`config.mk`:
```
export PLATFORM = ihp-sg13g2
export DESIGN_NAME = serial_adder_sub
export DESIGN_NICKNAME = d
export VERILOG_FILES = /design/src/rtl/serial_adder_sub_pkg.sv /design/src/rtl/full_adder.sv /design/src/rtl/serial_adder_sub.sv
export SDC_FILE = /design/constraint.sdc
export NUM_CORES = 1
export LEC_CHECK = 0
export BUFFER_PORTS_ARGS = -buffer_cell sg13g2_buf_2
export CAP_MARGIN = 20
export CORE_AREA = 25 25 103 114
export DETAILED_ROUTE_END_ITERATION = 12
export DIE_AREA = 0 0 128 139
export HOLD_SLACK_MARGIN = 0.02
export PLACE_DENSITY = 0.68
export SLEW_MARGIN = 10
export SYNTH_ARGS = -nofsm -noshare
export SYNTH_HDL_FRONTEND = slang
export SYNTH_SLANG_ARGS = --single-unit
```
`constraint.sdc`:
```
create_clock -name clk -period 1.2 [get_ports clk]
set_input_delay 0.18 -clock clk [delete_from_list [all_inputs] [get_ports clk]]
set_output_delay 0.18 -clock clk [all_outputs]
set_load 0.05 [all_outputs]
```
`src/rtl/serial_adder_sub_pkg.sv`:
```
// rtl/serial_adder_sub_pkg.sv - shared FSM state encodings and ALU op codes for the serial adder/subtractor
package serial_adder_sub_pkg;

  // Controller states
  typedef enum logic [1:0] {
    IDLE = 2'd0,
    RUN  = 2'd1,
    DONE = 2'd2
  } state_t;

  // ALU op codes as seen on the sub input
  localparam logic OP_ADD = 1'b0;
  localparam logic OP_SUB = 1'b1;

endpackage

```
`src/rtl/full_adder.sv`:
```
// rtl/full_adder.sv - single-bit full adder used as the serial bit cell
module full_adder (
  input  logic a,
  input  logic b,
  input  logic cin,
  output logic s,
  output logic cout
);

  // Sum and carry of one bit position
  always_comb begin
    s    = a ^ b ^ cin;
    cout = (a & b) | (cin & (a ^ b));
  end

endmodule

```
`src/rtl/serial_adder_sub.sv`:
```
// rtl/serial_adder_sub.sv - bit-serial add/subtract, LSB first, one full adder reused over WIDTH cycles
module serial_adder_sub
  import serial_adder_sub_pkg::*;
#(
  parameter int WIDTH = 8
) (
  input  logic             clk,
  input  logic             rst,
  input  logic             start,
  input  logic             sub,
  input  logic [WIDTH-1:0] a,
  input  logic [WIDTH-1:0] b,
  output logic             busy,
  output logic             done,
  output logic [WIDTH-1:0] s,
  output logic             cout,
  output logic             zero,
  output logic             overflow
);

  localparam int CW = $clog2(WIDTH);
  localparam logic [CW-1:0] LAST = CW'(WIDTH - 1);

  state_t           state;
  state_t           state_next;
  logic             load;
  logic             step;
  logic [WIDTH-1:0] a_sh;
  logic [WIDTH-1:0] b_sh;
  logic             carry;
  logic [CW-1:0]    cnt;
  logic             sum_bit;
  logic             cout_bit;
  logic [WIDTH-1:0] s_shift;

  // The one shared bit cell: current LSBs plus the running carry
  full_adder u_bit_cell (
    .a    (a_sh[0]),
    .b    (b_sh[0]),
    .cin  (carry),
    .s    (sum_bit),
    .cout (cout_bit)
  );

  // Result register after this bit lands at the MSB end
  assign s_shift = {sum_bit, s[WIDTH-1:1]};

  // State register
  always_ff @(posedge clk or posedge rst) begin
    if (rst) begin
      state <= IDLE;
    end else begin
      state <= state_next;
    end
  end

  // Next-state and datapath control; DONE accepts a new start like IDLE
  always_comb begin
    state_next = state;
    load       = 1'b0;
    step       = 1'b0;
    case (state)
      IDLE: begin
        if (start) begin
          load       = 1'b1;
          state_next = RUN;
        end
      end
      RUN: begin
        step = 1'b1;
        if (cnt == LAST) begin
          state_next = DONE;
        end
      end
      DONE: begin
        if (start) begin
          load       = 1'b1;
          state_next = RUN;
        end else begin
          state_next = IDLE;
        end
      end
      default: state_next = IDLE;
    endcase
  end

  assign busy = (state == RUN);
  assign done = (state == DONE);

  // Operand shifters, carry, counter, result and flags; subtraction is a + ~b + 1
  always_ff @(posedge clk or posedge rst) begin
    if (rst) begin
      a_sh     <= '0;
      b_sh     <= '0;
      carry    <= 1'b0;
      cnt      <= '0;
      s        <= '0;
      cout     <= 1'b0;
      zero     <= 1'b0;
      overflow <= 1'b0;
    end else if (load) begin
      a_sh     <= a;
      b_sh     <= (sub == OP_SUB) ? ~b : b;
      carry    <= sub;
      cnt      <= '0;
      s        <= '0;
      cout     <= 1'b0;
      zero     <= 1'b0;
      overflow <= 1'b0;
    end else if (step) begin
      a_sh  <= a_sh >> 1;
      b_sh  <= b_sh >> 1;
      carry <= cout_bit;
      cnt   <= cnt + 1'b1;
      s     <= s_shift;
      if (cnt == LAST) begin
        cout     <= cout_bit;
        overflow <= carry ^ cout_bit;
        zero     <= (s_shift == '0);
      end
    end
  end

endmodule
```
# Word-level counts from Yosys, hierarchy flattened
# Cells that the tools add are included.
# word_totals
reg_bits,33
latchBits,0
ramBits,0
rom_bits,0
output_inout_bits,13
n_memories,0
# op_classes
n_addsub,1
mul,0
div,0
n_lt_le_gt_ge,0
eq_ne,5
n_shift,0
muxes,27
bitwise,7
n_reduce_logical,7
# op_table
cell,n
$mux 8,7
$mux 1,15
$logic_not 8->1,1
$not 8->8,1
$mux 3,2
$pmux 2 s3,1
$mux 2,2
$reduce_and 2->1,2
$reduce_bool 2->1,2
$add 3x1->3 const B,1
$eq 3x3->1 const B,1
$xor 1x1->1,3
$and 1x1->1,2
$eq 2x1->1 const B,1
$eq 2x2->1 const B,1
$logic_not 2->1,1
$ne 2x1->1 const B,1
$ne 2x2->1 const B,1
$reduce_or 2->1,1
$or 1x1->1,1

# Logic depth before layout (Yosys ltp)
# Gate-level depths: netlist of the first run.
# depth
ltp_word,7
ltp_mapped,6
ltp_nobuf,6

# Hierarchy
# From an unflattened synthesis of the first run, not the netlist that was laid out.
# hier_totals
hier_cells,150
area_unflattened_um2,2919.1
# by_module_without_submodules
mod,instances,cells_per_inst,area_per_inst_um2
serial_adder_sub,1,145,2866.4
full_adder,1,5,52.6

# Worst setup path after synthesis of the first run
# OpenSTA, ideal clock, no wires.
# synth_timing
path_kind,register to register
start,register state[0]
end,register b_sh[0]
setup_time_ns,0.123
arrival_time_ns,0.710
required_time_ns,1.077
setup_slack_ns,0.366
path_stages_with_launch,7
path_buffers,1
period_less_slack_ns,0.834
cell_sequence,dfrbpq_1 -> nand2b_2 -> inv_8 -> buf_8 -> mux2_1 -> nand2_1 -> o21ai_1
# synth_via
elab_chain_len,4
# synth_lines
element,line,text
start: declaration,serial_adder_sub.sv:24,state_t state;
start signal: assignment,serial_adder_sub.sv:53,state <= state_next;
$eq 2x2->1 or $logic_not 2->1 (tied branches),serial_adder_sub.sv:62,case (state)
$reduce_or 2->1 (no source line),-,
$mux 1,-,
$mux 8 or $reduce_bool 2->1 (tied branches),-,
end signal: assignment,serial_adder_sub.sv:103,b_sh <= (sub == OP_SUB) ? ~b : b;
end signal: assignment,serial_adder_sub.sv:112,b_sh <= b_sh >> 1;
end: declaration,serial_adder_sub.sv:29,logic [WIDTH-1:0] b_sh;
# Parallel ways exist; a longest one is shown, timed or not.
# A chain may end at the register's enable or synchronous reset.

# Final worst setup path of the first run
# layout_timing
start,register state[0]
end,output port busy
# layout_via
elab_chain_len,1
# layout_lines
element,line,text
$eq 2x1->1,serial_adder_sub.sv:87,assign busy = (state == RUN);
end: declaration,serial_adder_sub.sv:13,"output logic busy,"
# No other way between the ends.

==> results of run 1 <==
## cells by family after synthesis
family                    after synthesis  synth area share (%)
xor gates and xnor gates               13                  6.49
DFF                                    33                  55.6
muxes                                   8                  5.37
AOI/OAI and AO/OA                      31                  10.6
buffers and inverters                  19                  6.87
and+or+nand+nor                        50                  15.0
## flip-flops by register name, indices dropped and copies added, names as in the netlist
| name | flops |
|---|---|
| a_sh | 8 |
| b_sh | 8 |
| s | 8 |
| cnt | 3 |
| state | 2 |
| carry | 1 |
| cout | 1 |
| overflow | 1 |
| zero | 1 |
## final timing paths
path	end	slack [ns]	depth (start not counted)
setup / recovery	busy	0.08	4
hold / removal	cnt[2]$_DFFE_PP0P_	0.12	2
setup reg to reg	b_sh[5]$_DFFE_PP0P_	0.18	6
hold reg to reg	b_sh[7]$_DFFE_PP0P_	0.29	2
max in group asynchronous	b_sh[6]$_DFFE_PP0P_	0.63	3
min in group asynchronous	b_sh[7]$_DFFE_PP0P_	0.27	2
## cells in the final DEF, fill, tap and decap left out
cell,instances
buf_1,13
and3_1,2
nor2b_1,1
nand3_1,1
o21ai_1,14
nor2b_2,1
nand2b_1,3
inv_8,1
nand2_1,24
mux2_1,2
inv_1,17
nand2_2,4
dfrbpq_1,33
a21oi_1,2
nand3b_1,2
nor2_1,5
nand4_1,1
mux2_2,6
a22oi_1,15
nand2b_2,1
nor2_2,1
nor4_1,1
buf_2,33
xor2_1,1
nor3_1,3
inv_2,1
xnor2_1,12
buf_4,9
## layer usage
metal / vias up / track usage (%) / share of wire, %
Metal1: 651 / - / -
Metal5: - / 0 / 0
Metal4: 0 / 0 / 1.6
Metal3: 16 / 6.40 / 43
Metal2: 550 / 11.8 / 56
## cell type report
type	instances	area, sq um	share of cell area (%)
clock buffers	9	131	3.90
clock inverters	7	38.1	1.14
inverters	12	79.8	2.38
multi-input cells	102	1090	32.6
flip-flops and latches	33	1620	48.3
repair buffers	46	394	11.8
## power by group through the flow
stage                     sequential, mW  clock, mW  combinational (mW)
final                               2.35      0.567                1.36
after global routing                2.40      0.625                1.50
after CTS                           2.35      0.572                1.37
after detailed placement            2.36          0                1.36
after global placement              2.34          0                1.32
after floorplan                     2.52          0               0.924
## worst max-delay path: cells and delay by family, from the launching register on
kind | cells | cell delay (ns)
AND/OR/NAND/NOR | 1 | 0.16
buffers and inverters | 3 | 0.32
flip-flops | 1 | 0.25
==> metrics.cfg, run 1 <==
[routing]
viasPerCell = 5.82
num_vias = 1217
drt_iter0_markers = 53
wl_um = 5260
wl_metal2_um = 2930
wl_per_cell_um = 25.2
drt_pass1_iterations = 4
route.detailed.drc = 0
antenna_left = 0
routed-wl-metal4_um = 84
wl_metal3_um = 2250

[pwr]
swShare_pct = 30.3
p_per_area_nw_per_um2 = 1280
vdd_ir_drop_max_uv = 7260
p_leak_nw = 224
seq_power_share_pct = 54.9
p_total_mw = 4.27
power.switching_mw = 1.29
power_frac_comb_pct = 31.8
clkPwrFrac_pct = 13.3
internal_power_mw = 2.98

[sta]
max_freq_ghz = 0.890
layout_setup_ws_ns = 0.0764
finalHoldViolCount = 0
slew_viol_final = 0
worst_pin_slew_ns = 0.233
min_period_ns = 1.12
final.setup.tns_ns = 0
drv_fanout = 0
max_slew_margin_pct = 90.7
timing.final.crit_share_pct = 93.6
skew_ns = 0.00370
whs_ns = 0.115
rsz0062_at_grt = no
setup-violations-final = 0

[final_layout]
layout.nets = 224
drive_gt1_share_pct = 27.3
fillers = 404
finalInstanceArea_sq_um = 3350
diodes = 0
utilization_pct = 49.9
instances_no_fill = 209
syn_to_final_growth_pct = 15.2

[placement]
dp.cells = 193
gp_routability_congestion = 0.513
dp_slack_ns = 0.202
port_buffers = 32
place_area_sq_um = 3180
hpwl_um = 4050

[synth]
syn_avg_cell_area_sq_um = 18.9
synth_area_leaders = dfrbpq_1 56%, nand2_1 6.0%, xnor2_1 6.0%, a22oi_1 5.6%, o21ai_1 4.4%
netlist_instances = 154
netlist.area_leader.share_pct = 55.6
ys_seq_area_share_pct = 55.6
ys.flop_type = dfrbpq_1
synthTopCellsByCount = 33 x dfrbpq_1, 24 x nand2_1, 15 x a22oi_1
synth_area_leader_cell = dfrbpq_1
synth_cell_types = 28
yosys_warnings = 1
synth-seq-cells = 33
synth_area_sq_um = 2910
yosysMostFrequentCell = dfrbpq_1
syn_nets = 174

[hold_path]
hp-class = in2reg
min_from = start

[setup_path]
timing.rr.start = state[0]$_DFFE_PP0P_
worstSetupEndpointType = output pin
crit_slowest_cell = dfrbpq_1
crit_chain = nand2b_2 > inv_8 > buf_1 > buf_2
cpPeakStageDelay_ns = 0.25
startpoint = state[0]$_DFFE_PP0P_
critical_path_class = reg2out
cp-start-kind = register
worstPathMaxFanout = 7
cp.arrival_ns = 0.94
cp.required_ns = 1.02

[die]
die_h_um = 139
dieArea_sq_um = 17800
nWellTaps = 0
coreArea_sq_um = 6720
num_rows = 23
die_w_um = 128
initial_core_util_pct = 43.3
io_pins = 33

[clock_tree]
numCtsBuffers = 9
clk_latency_ns = 0.23
cts_tree = done
cts-root-buf = buf_4
cts_max_level = 3
hold_buffers = 0
post-cts-setup-buffers = 0
cts_buffer_depth = 2
clk_pin_slew_ns = 0.04
cts.sinks = 33
cts_resized = 0

[global_route]
antenna_found_initial = 0
grt_max_degree = 9
first_global_vias = 1310
grt-ovfl-total = 0
grt.total_usage_pct = 4.41
grt_pass1_wl_um = 8390

[status]
status = finished clean

[flow_run]
maxCapViolCount = 0

Note: power is estimated with default switching activity, not from simulation.
==> run 2: changes to the inputs <==
Settings changed: CORE_AREA 25 25 103 114 to 25 25 117 129, DIE_AREA 0 0 128 139 to 0 0 142 154, PLACE_DENSITY 0.68 to 0.52.
==> run 2 against run 1 <==
Against the previous run:
- non-clock buffer count up 4
- fmax up 1.4%
- largest power group unchanged
- first-iteration DRC count up 15%
- worst setup slack better by 0.016 ns
- die area up 23%
- critical endpoint unchanged
- via count down 5.6%
- sequential share of layout area down 1.0 points
- critical path depth unchanged
- final area up 2.1%
==> metrics.cfg, run 2 (synthesis gave the netlist of run 1 again) <==
[status]
status = finished clean

[routing]
drt_pass1_iterations = 4  ; unchanged
wl_per_cell_um = 24.4  ; -3.0%
antenna_left = 0  ; unchanged
num_vias = 1149  ; -5.6%
wl_um = 5200  ; -1.1%
drt_iter0_markers = 61  ; +15%
viasPerCell = 5.39  ; -7.4%
route.detailed.drc = 0  ; unchanged

[sta]
layout_setup_ws_ns = 0.0921  ; +0.0158 ns
max_slew_margin_pct = 90.0  ; -0.77 points
slew_viol_final = 0  ; unchanged
setup-violations-final = 0  ; unchanged
max_freq_ghz = 0.903  ; +1.4%
final.setup.tns_ns = 0  ; unchanged
worst_pin_slew_ns = 0.252  ; +0.0193 ns
min_period_ns = 1.11  ; -0.0158 ns
timing.final.crit_share_pct = 92.3  ; -1.3 points
drv_fanout = 0  ; unchanged
skew_ns = 0.00494  ; +0.00125 ns
finalHoldViolCount = 0  ; unchanged

[final_layout]
drive_gt1_share_pct = 28.6  ; +1.4 points
final_cell_mix = 34 x buf_2, 33 x dfrbpq_1, 24 x nand2_1
syn_to_final_growth_pct = 17.7
seq_area_sq_um = 1620  ; unchanged
multiInputGateArea_sq_um = 1090  ; unchanged
reg.largest.list = a_sh: 8 flops, b_sh: 8 flops, s: 8 flops
instances_no_fill = 213  ; +1.9%
fillers = 608  ; +50%
diodes = 0  ; unchanged
mostFrequentLayoutCell = buf_2
layout.nets = 228  ; +1.8%

[setup_path]
worstPathMaxFanout = 7  ; unchanged
critical_path_class = reg2out
cp-start-kind = register
cp.arrival_ns = 0.93  ; about the same
worstSetupEndpointType = output pin
cp.required_ns = 1.02  ; about the same

[clock_tree]
clk_pin_slew_ns = 0.04  ; about the same
cts_max_level = 3  ; unchanged
cts_tree = done
cts_buffer_depth = 2  ; unchanged
cts.sinks = 33  ; unchanged
numCtsBuffers = 9  ; unchanged
cts-root-buf = buf_4
cts_resized = 0  ; unchanged
clk_latency_ns = 0.23  ; about the same

[die]
dieArea_sq_um = 21900  ; +23%
die_h_um = 154  ; +11%
initial_core_util_pct = 31.2  ; -12 points
die_w_um = 142  ; +11%
num_rows = 27  ; +17%
nWellTaps = 0  ; unchanged
coreArea_sq_um = 9310  ; +39%
io_pins = 33  ; unchanged

[hold_path]
hp-class = in2reg

[pwr]
p_leak_nw = 383  ; +71%
p_per_area_nw_per_um2 = 1260  ; -1.3%
vdd_ir_drop_max_uv = 8240  ; +13%

[global_route]
antenna_found_initial = 0  ; unchanged
grt.total_usage_pct = 3.49  ; -0.91 points
grt_pass1_wl_um = 7960  ; -5.2%
grt-ovfl-total = 0  ; unchanged
grt_max_degree = 9  ; unchanged
first_global_vias = 1232  ; -6.0%

[placement]
hpwl_um = 4000  ; -1.3%
dp.cells = 195  ; +1.0%
port_buffers = 32  ; unchanged
gp_routability_congestion = 0.512  ; -0.23%
dp_slack_ns = 0.192  ; -0.00969 ns

[flow_run]
maxCapViolCount = 0  ; unchanged

-- run 2: stage by stage --
step / hold WS [ns] / instance area (sq um) / util [%] / power (mW)
final: 0.113 / 3420 / 36.7 / 4.30
after global routing: 0.0981 / 3420 / 36.7 / 4.56
after CTS: 0.106 / 3410 / 36.6 / 4.34
after detailed placement: 0.278 / 3240 / 34.8 / 3.75
after global placement: 0.275 / 3240 / 34.8 / 3.75
after floorplan: 0.261 / 2910 / - / 3.44
-- run 2: routing by layer --
metal | vias up | global-route usage, % | routed length, um
Metal1 | 661 | - | -
Metal2 | 486 | 8.58 | 2790
Metal3 | 2 | 5.69 | 2400
Metal4 | 0 | 0 | 14
Metal5 | - | 0 | 0
-- run 2: critical path: stages (launching register included) --
cell	delay (ns)
dfrbpq_1	0.25
nand2b_2	0.14
inv_8	0.05
buf_2	0.11
buf_2	0.16
-- run 2: final cells by class --
type	count	share of cell area, %
sequential	33	47.3
clock inverter	7	1.11
timing repair buffer	50	13.6
inverter	12	2.33
multi-input combinational	102	31.9
clock buffer	9	3.82
-- run 2: path summary, 6_finish.rpt --
check,end,startpoint,depth (start not counted),slack [ns]
worst max-delay path,busy,state[0]$_DFFE_PP0P_,4,0.09
worst min-delay path,cnt[2]$_DFFE_PP0P_,start,2,0.11
worst max register to register,b_sh[3]$_DFFE_PP0P_,state[0]$_DFFE_PP0P_,6,0.21
worst min register to register,b_sh[7]$_DFFE_PP0P_,b_sh[7]$_DFFE_PP0P_,2,0.29
max in group asynchronous,b_sh[4]$_DFFE_PP0P_,rst,4,0.66
min in group asynchronous,cnt[1]$_DFFE_PP0P_,rst,2,0.27
-- run 2: timing repair --
action	in CTS	in global routing
setup buffers	0	2
endpoints found under the setup margin	0	1
hold buffers	0	0
-- run 2: power by group --
group          total, mW  internal, mW  switching, mW
sequential          2.34          2.12          0.215
combinational       1.40         0.606          0.794
clock              0.564         0.292          0.272
total               4.30          3.02           1.28
==> run 3: changes to the inputs <==
Settings changed: SETUP_SLACK_MARGIN set to 0.15.
==> run 3 against run 2 <==
Against the previous run:
- global-route usage about the same
- largest power group unchanged
- clock skew about the same
- clock-buffer cell count unchanged
- final cell count fell by 0.47%
- worst setup slack improved by 0.15 ns
- hold slack improved by 0.0032 ns
- via count rose by 0.26%
- sequential share of layout area shrank 0.24 points
==> metrics.cfg, run 3 (synthesis gave the netlist of run 1 again) <==
[clock_tree]
cts_tree = done
cts-root-buf = buf_4
hold_buffers = 0  ; unchanged
numCtsBuffers = 9  ; unchanged
cts_max_level = 3  ; unchanged
cts_buffer_depth = 2  ; unchanged
clk_latency_ns = 0.23  ; about the same
clk_pin_slew_ns = 0.04  ; about the same
cts.sinks = 33  ; unchanged

[setup_path]
cpMostUsedCell = buf_8
worstSetupEndpointType = output pin
worstPathMaxFanout = 7  ; unchanged
crit_chain = nand2b_2 > inv_8 > buf_8 > buf_8
critical_path_class = reg2out
cp-start-kind = register
crit_slowest_cell = dfrbpq_2
cpPeakStageDelay_ns = 0.20  ; -0.05 ns
cp.required_ns = 1.02  ; about the same
cp.arrival_ns = 0.78  ; -0.15 ns

[die]
die_h_um = 154  ; unchanged
num_rows = 27  ; unchanged
die_w_um = 142  ; unchanged
io_pins = 33  ; unchanged
initial_core_util_pct = 31.2  ; unchanged
dieArea_sq_um = 21900  ; unchanged
coreArea_sq_um = 9310  ; unchanged
nWellTaps = 0  ; unchanged

[pwr]
vdd_ir_drop_max_uv = 8220  ; -0.14%
p_per_area_nw_per_um2 = 1260  ; +0.44%
p_leak_nw = 382  ; -0.26%
p_total_mw = 4.35  ; +1.2%

[placement]
gp_routability_congestion = 0.512  ; unchanged
dp.cells = 195  ; unchanged
port_buffers = 32  ; unchanged
hpwl_um = 4000  ; unchanged

[routing]
antenna_left = 0  ; unchanged
viasPerCell = 5.43  ; +0.73%
wl_um = 5200  ; about the same
wl_per_cell_um = 24.5  ; +0.41%
num_vias = 1152  ; +0.26%
drt_pass1_iterations = 4  ; unchanged
drt_iter0_markers = 61  ; unchanged
route.detailed.drc = 0  ; unchanged

[final_layout]
syn_to_final_growth_pct = 18.5
instances_no_fill = 212  ; -0.47%
mostFrequentLayoutCell = buf_2
diodes = 0  ; unchanged
drive_gt1_share_pct = 29.7  ; +1.1 points
reg.largest.list = a_sh: 8 flops, b_sh: 8 flops, s: 8 flops
layout.nets = 227  ; -0.44%
utilization_pct = 37.0  ; +0.27 points
final_cell_mix = 32 x buf_2, 31 x dfrbpq_1, 24 x nand2_1

[sta]
slew_viol_final = 0  ; unchanged
setup-violations-final = 0  ; unchanged
final.setup.tns_ns = 0  ; unchanged
drv_fanout = 0  ; unchanged
rsz0062_at_grt = no
worst_pin_slew_ns = 0.250  ; -0.00246 ns
min_period_ns = 0.960  ; -0.148 ns
max_freq_ghz = 1.04  ; +15%
finalHoldViolCount = 0  ; unchanged
max_slew_margin_pct = 90.0  ; +0.098 points
timing.final.crit_share_pct = 80.0  ; -12 points
skew_ns = 0.00533  ; +0.000383 ns

[hold_path]
hp-class = in2reg

[flow_run]
maxCapViolCount = 0  ; unchanged

[global_route]
first_global_vias = 1231  ; -0.081%
grt-ovfl-total = 0  ; unchanged
grt_pass1_wl_um = 7980  ; +0.26%
grt_max_degree = 9  ; unchanged
grt.total_usage_pct = 3.50  ; +0.0046 points
antenna_found_initial = 0  ; unchanged

[status]
status = finished clean

==> run 3: power by group <==
part	internal (mW)	switching [mW]	total, mW
Sequential	2.13	0.215	2.34
Combinational	0.647	0.801	1.45
Clock	0.292	0.272	0.564
Total	3.07	1.29	4.35
==> run 3: per-stage QoR <==
| stage | hold slack (ns) | setup slack [ns] | area, sq um |
|---|---|---|---|
| 6_report | 0.116 | 0.240 | 3450 |
| 5_1_grt | 0.101 | 0.182 | 3450 |
| 4_1_cts | 0.106 | 0.168 | 3430 |
| 3_5_place_dp | 0.278 | 0.192 | 3240 |
| 3_3_place_gp | 0.275 | 0.175 | 3240 |
| 2_1_floorplan | 0.261 | 0.240 | 2910 |
==> run 3: worst paths after layout <==
kind                                 startpoint                   end  slack, ns  cells past startpoint
max                        state[1]$_DFFE_PP0P_                  busy       0.24                      4
min                                       start    cnt[2]$_DFFE_PP0P_       0.12                      2
max reg2reg                state[1]$_DFFE_PP0P_   b_sh[3]$_DFFE_PP0P_       0.24                      6
min reg2reg                 b_sh[7]$_DFFE_PP0P_   b_sh[7]$_DFFE_PP0P_       0.29                      2
max in group asynchronous                   rst      s[5]$_DFFE_PP0P_       0.65                      4
min in group asynchronous                   rst  state[1]$_DFFE_PP0P_       0.27                      2
==> run 3: what timing repair did <==
item | CTS | global route
resized for setup | 4 | 2
setup endpoints to repair | 1 | 1
setup buffers | 1 | 0
endpoints found under the hold margin | 0 | 0
==> run 3: routing by layer <==
metal | share of wire [%] | routed length, um | vias to the layer above | global-route usage, %
Metal1 | - | - | 659 | -
Metal2 | 53 | 2770 | 491 | 8.62
Metal3 | 46 | 2410 | 2 | 5.68
Metal4 | 0.33 | 17 | 0 | 0
Metal5 | 0 | 0 | - | 0
==> run 3: critical path: cells and delay by family (launching register included) <==
family                 cells  cell delay (ns)
buffers and inverters      3             0.21
DFF                        1             0.20
and+or+nand+nor            1             0.15
==> run 3: cell type report <==
| type | count | area [sq um] |
|---|---|---|
| Clock buffer | 9 | 131 |
| Clock inverter | 7 | 38.1 |
| Fill cell | 607 | 5860 |
| Inverter | 12 | 79.8 |
| Multi-Input combinational cell | 102 | 1090 |
| Sequential cell | 33 | 1620 |
| Timing Repair Buffer | 49 | 486 |
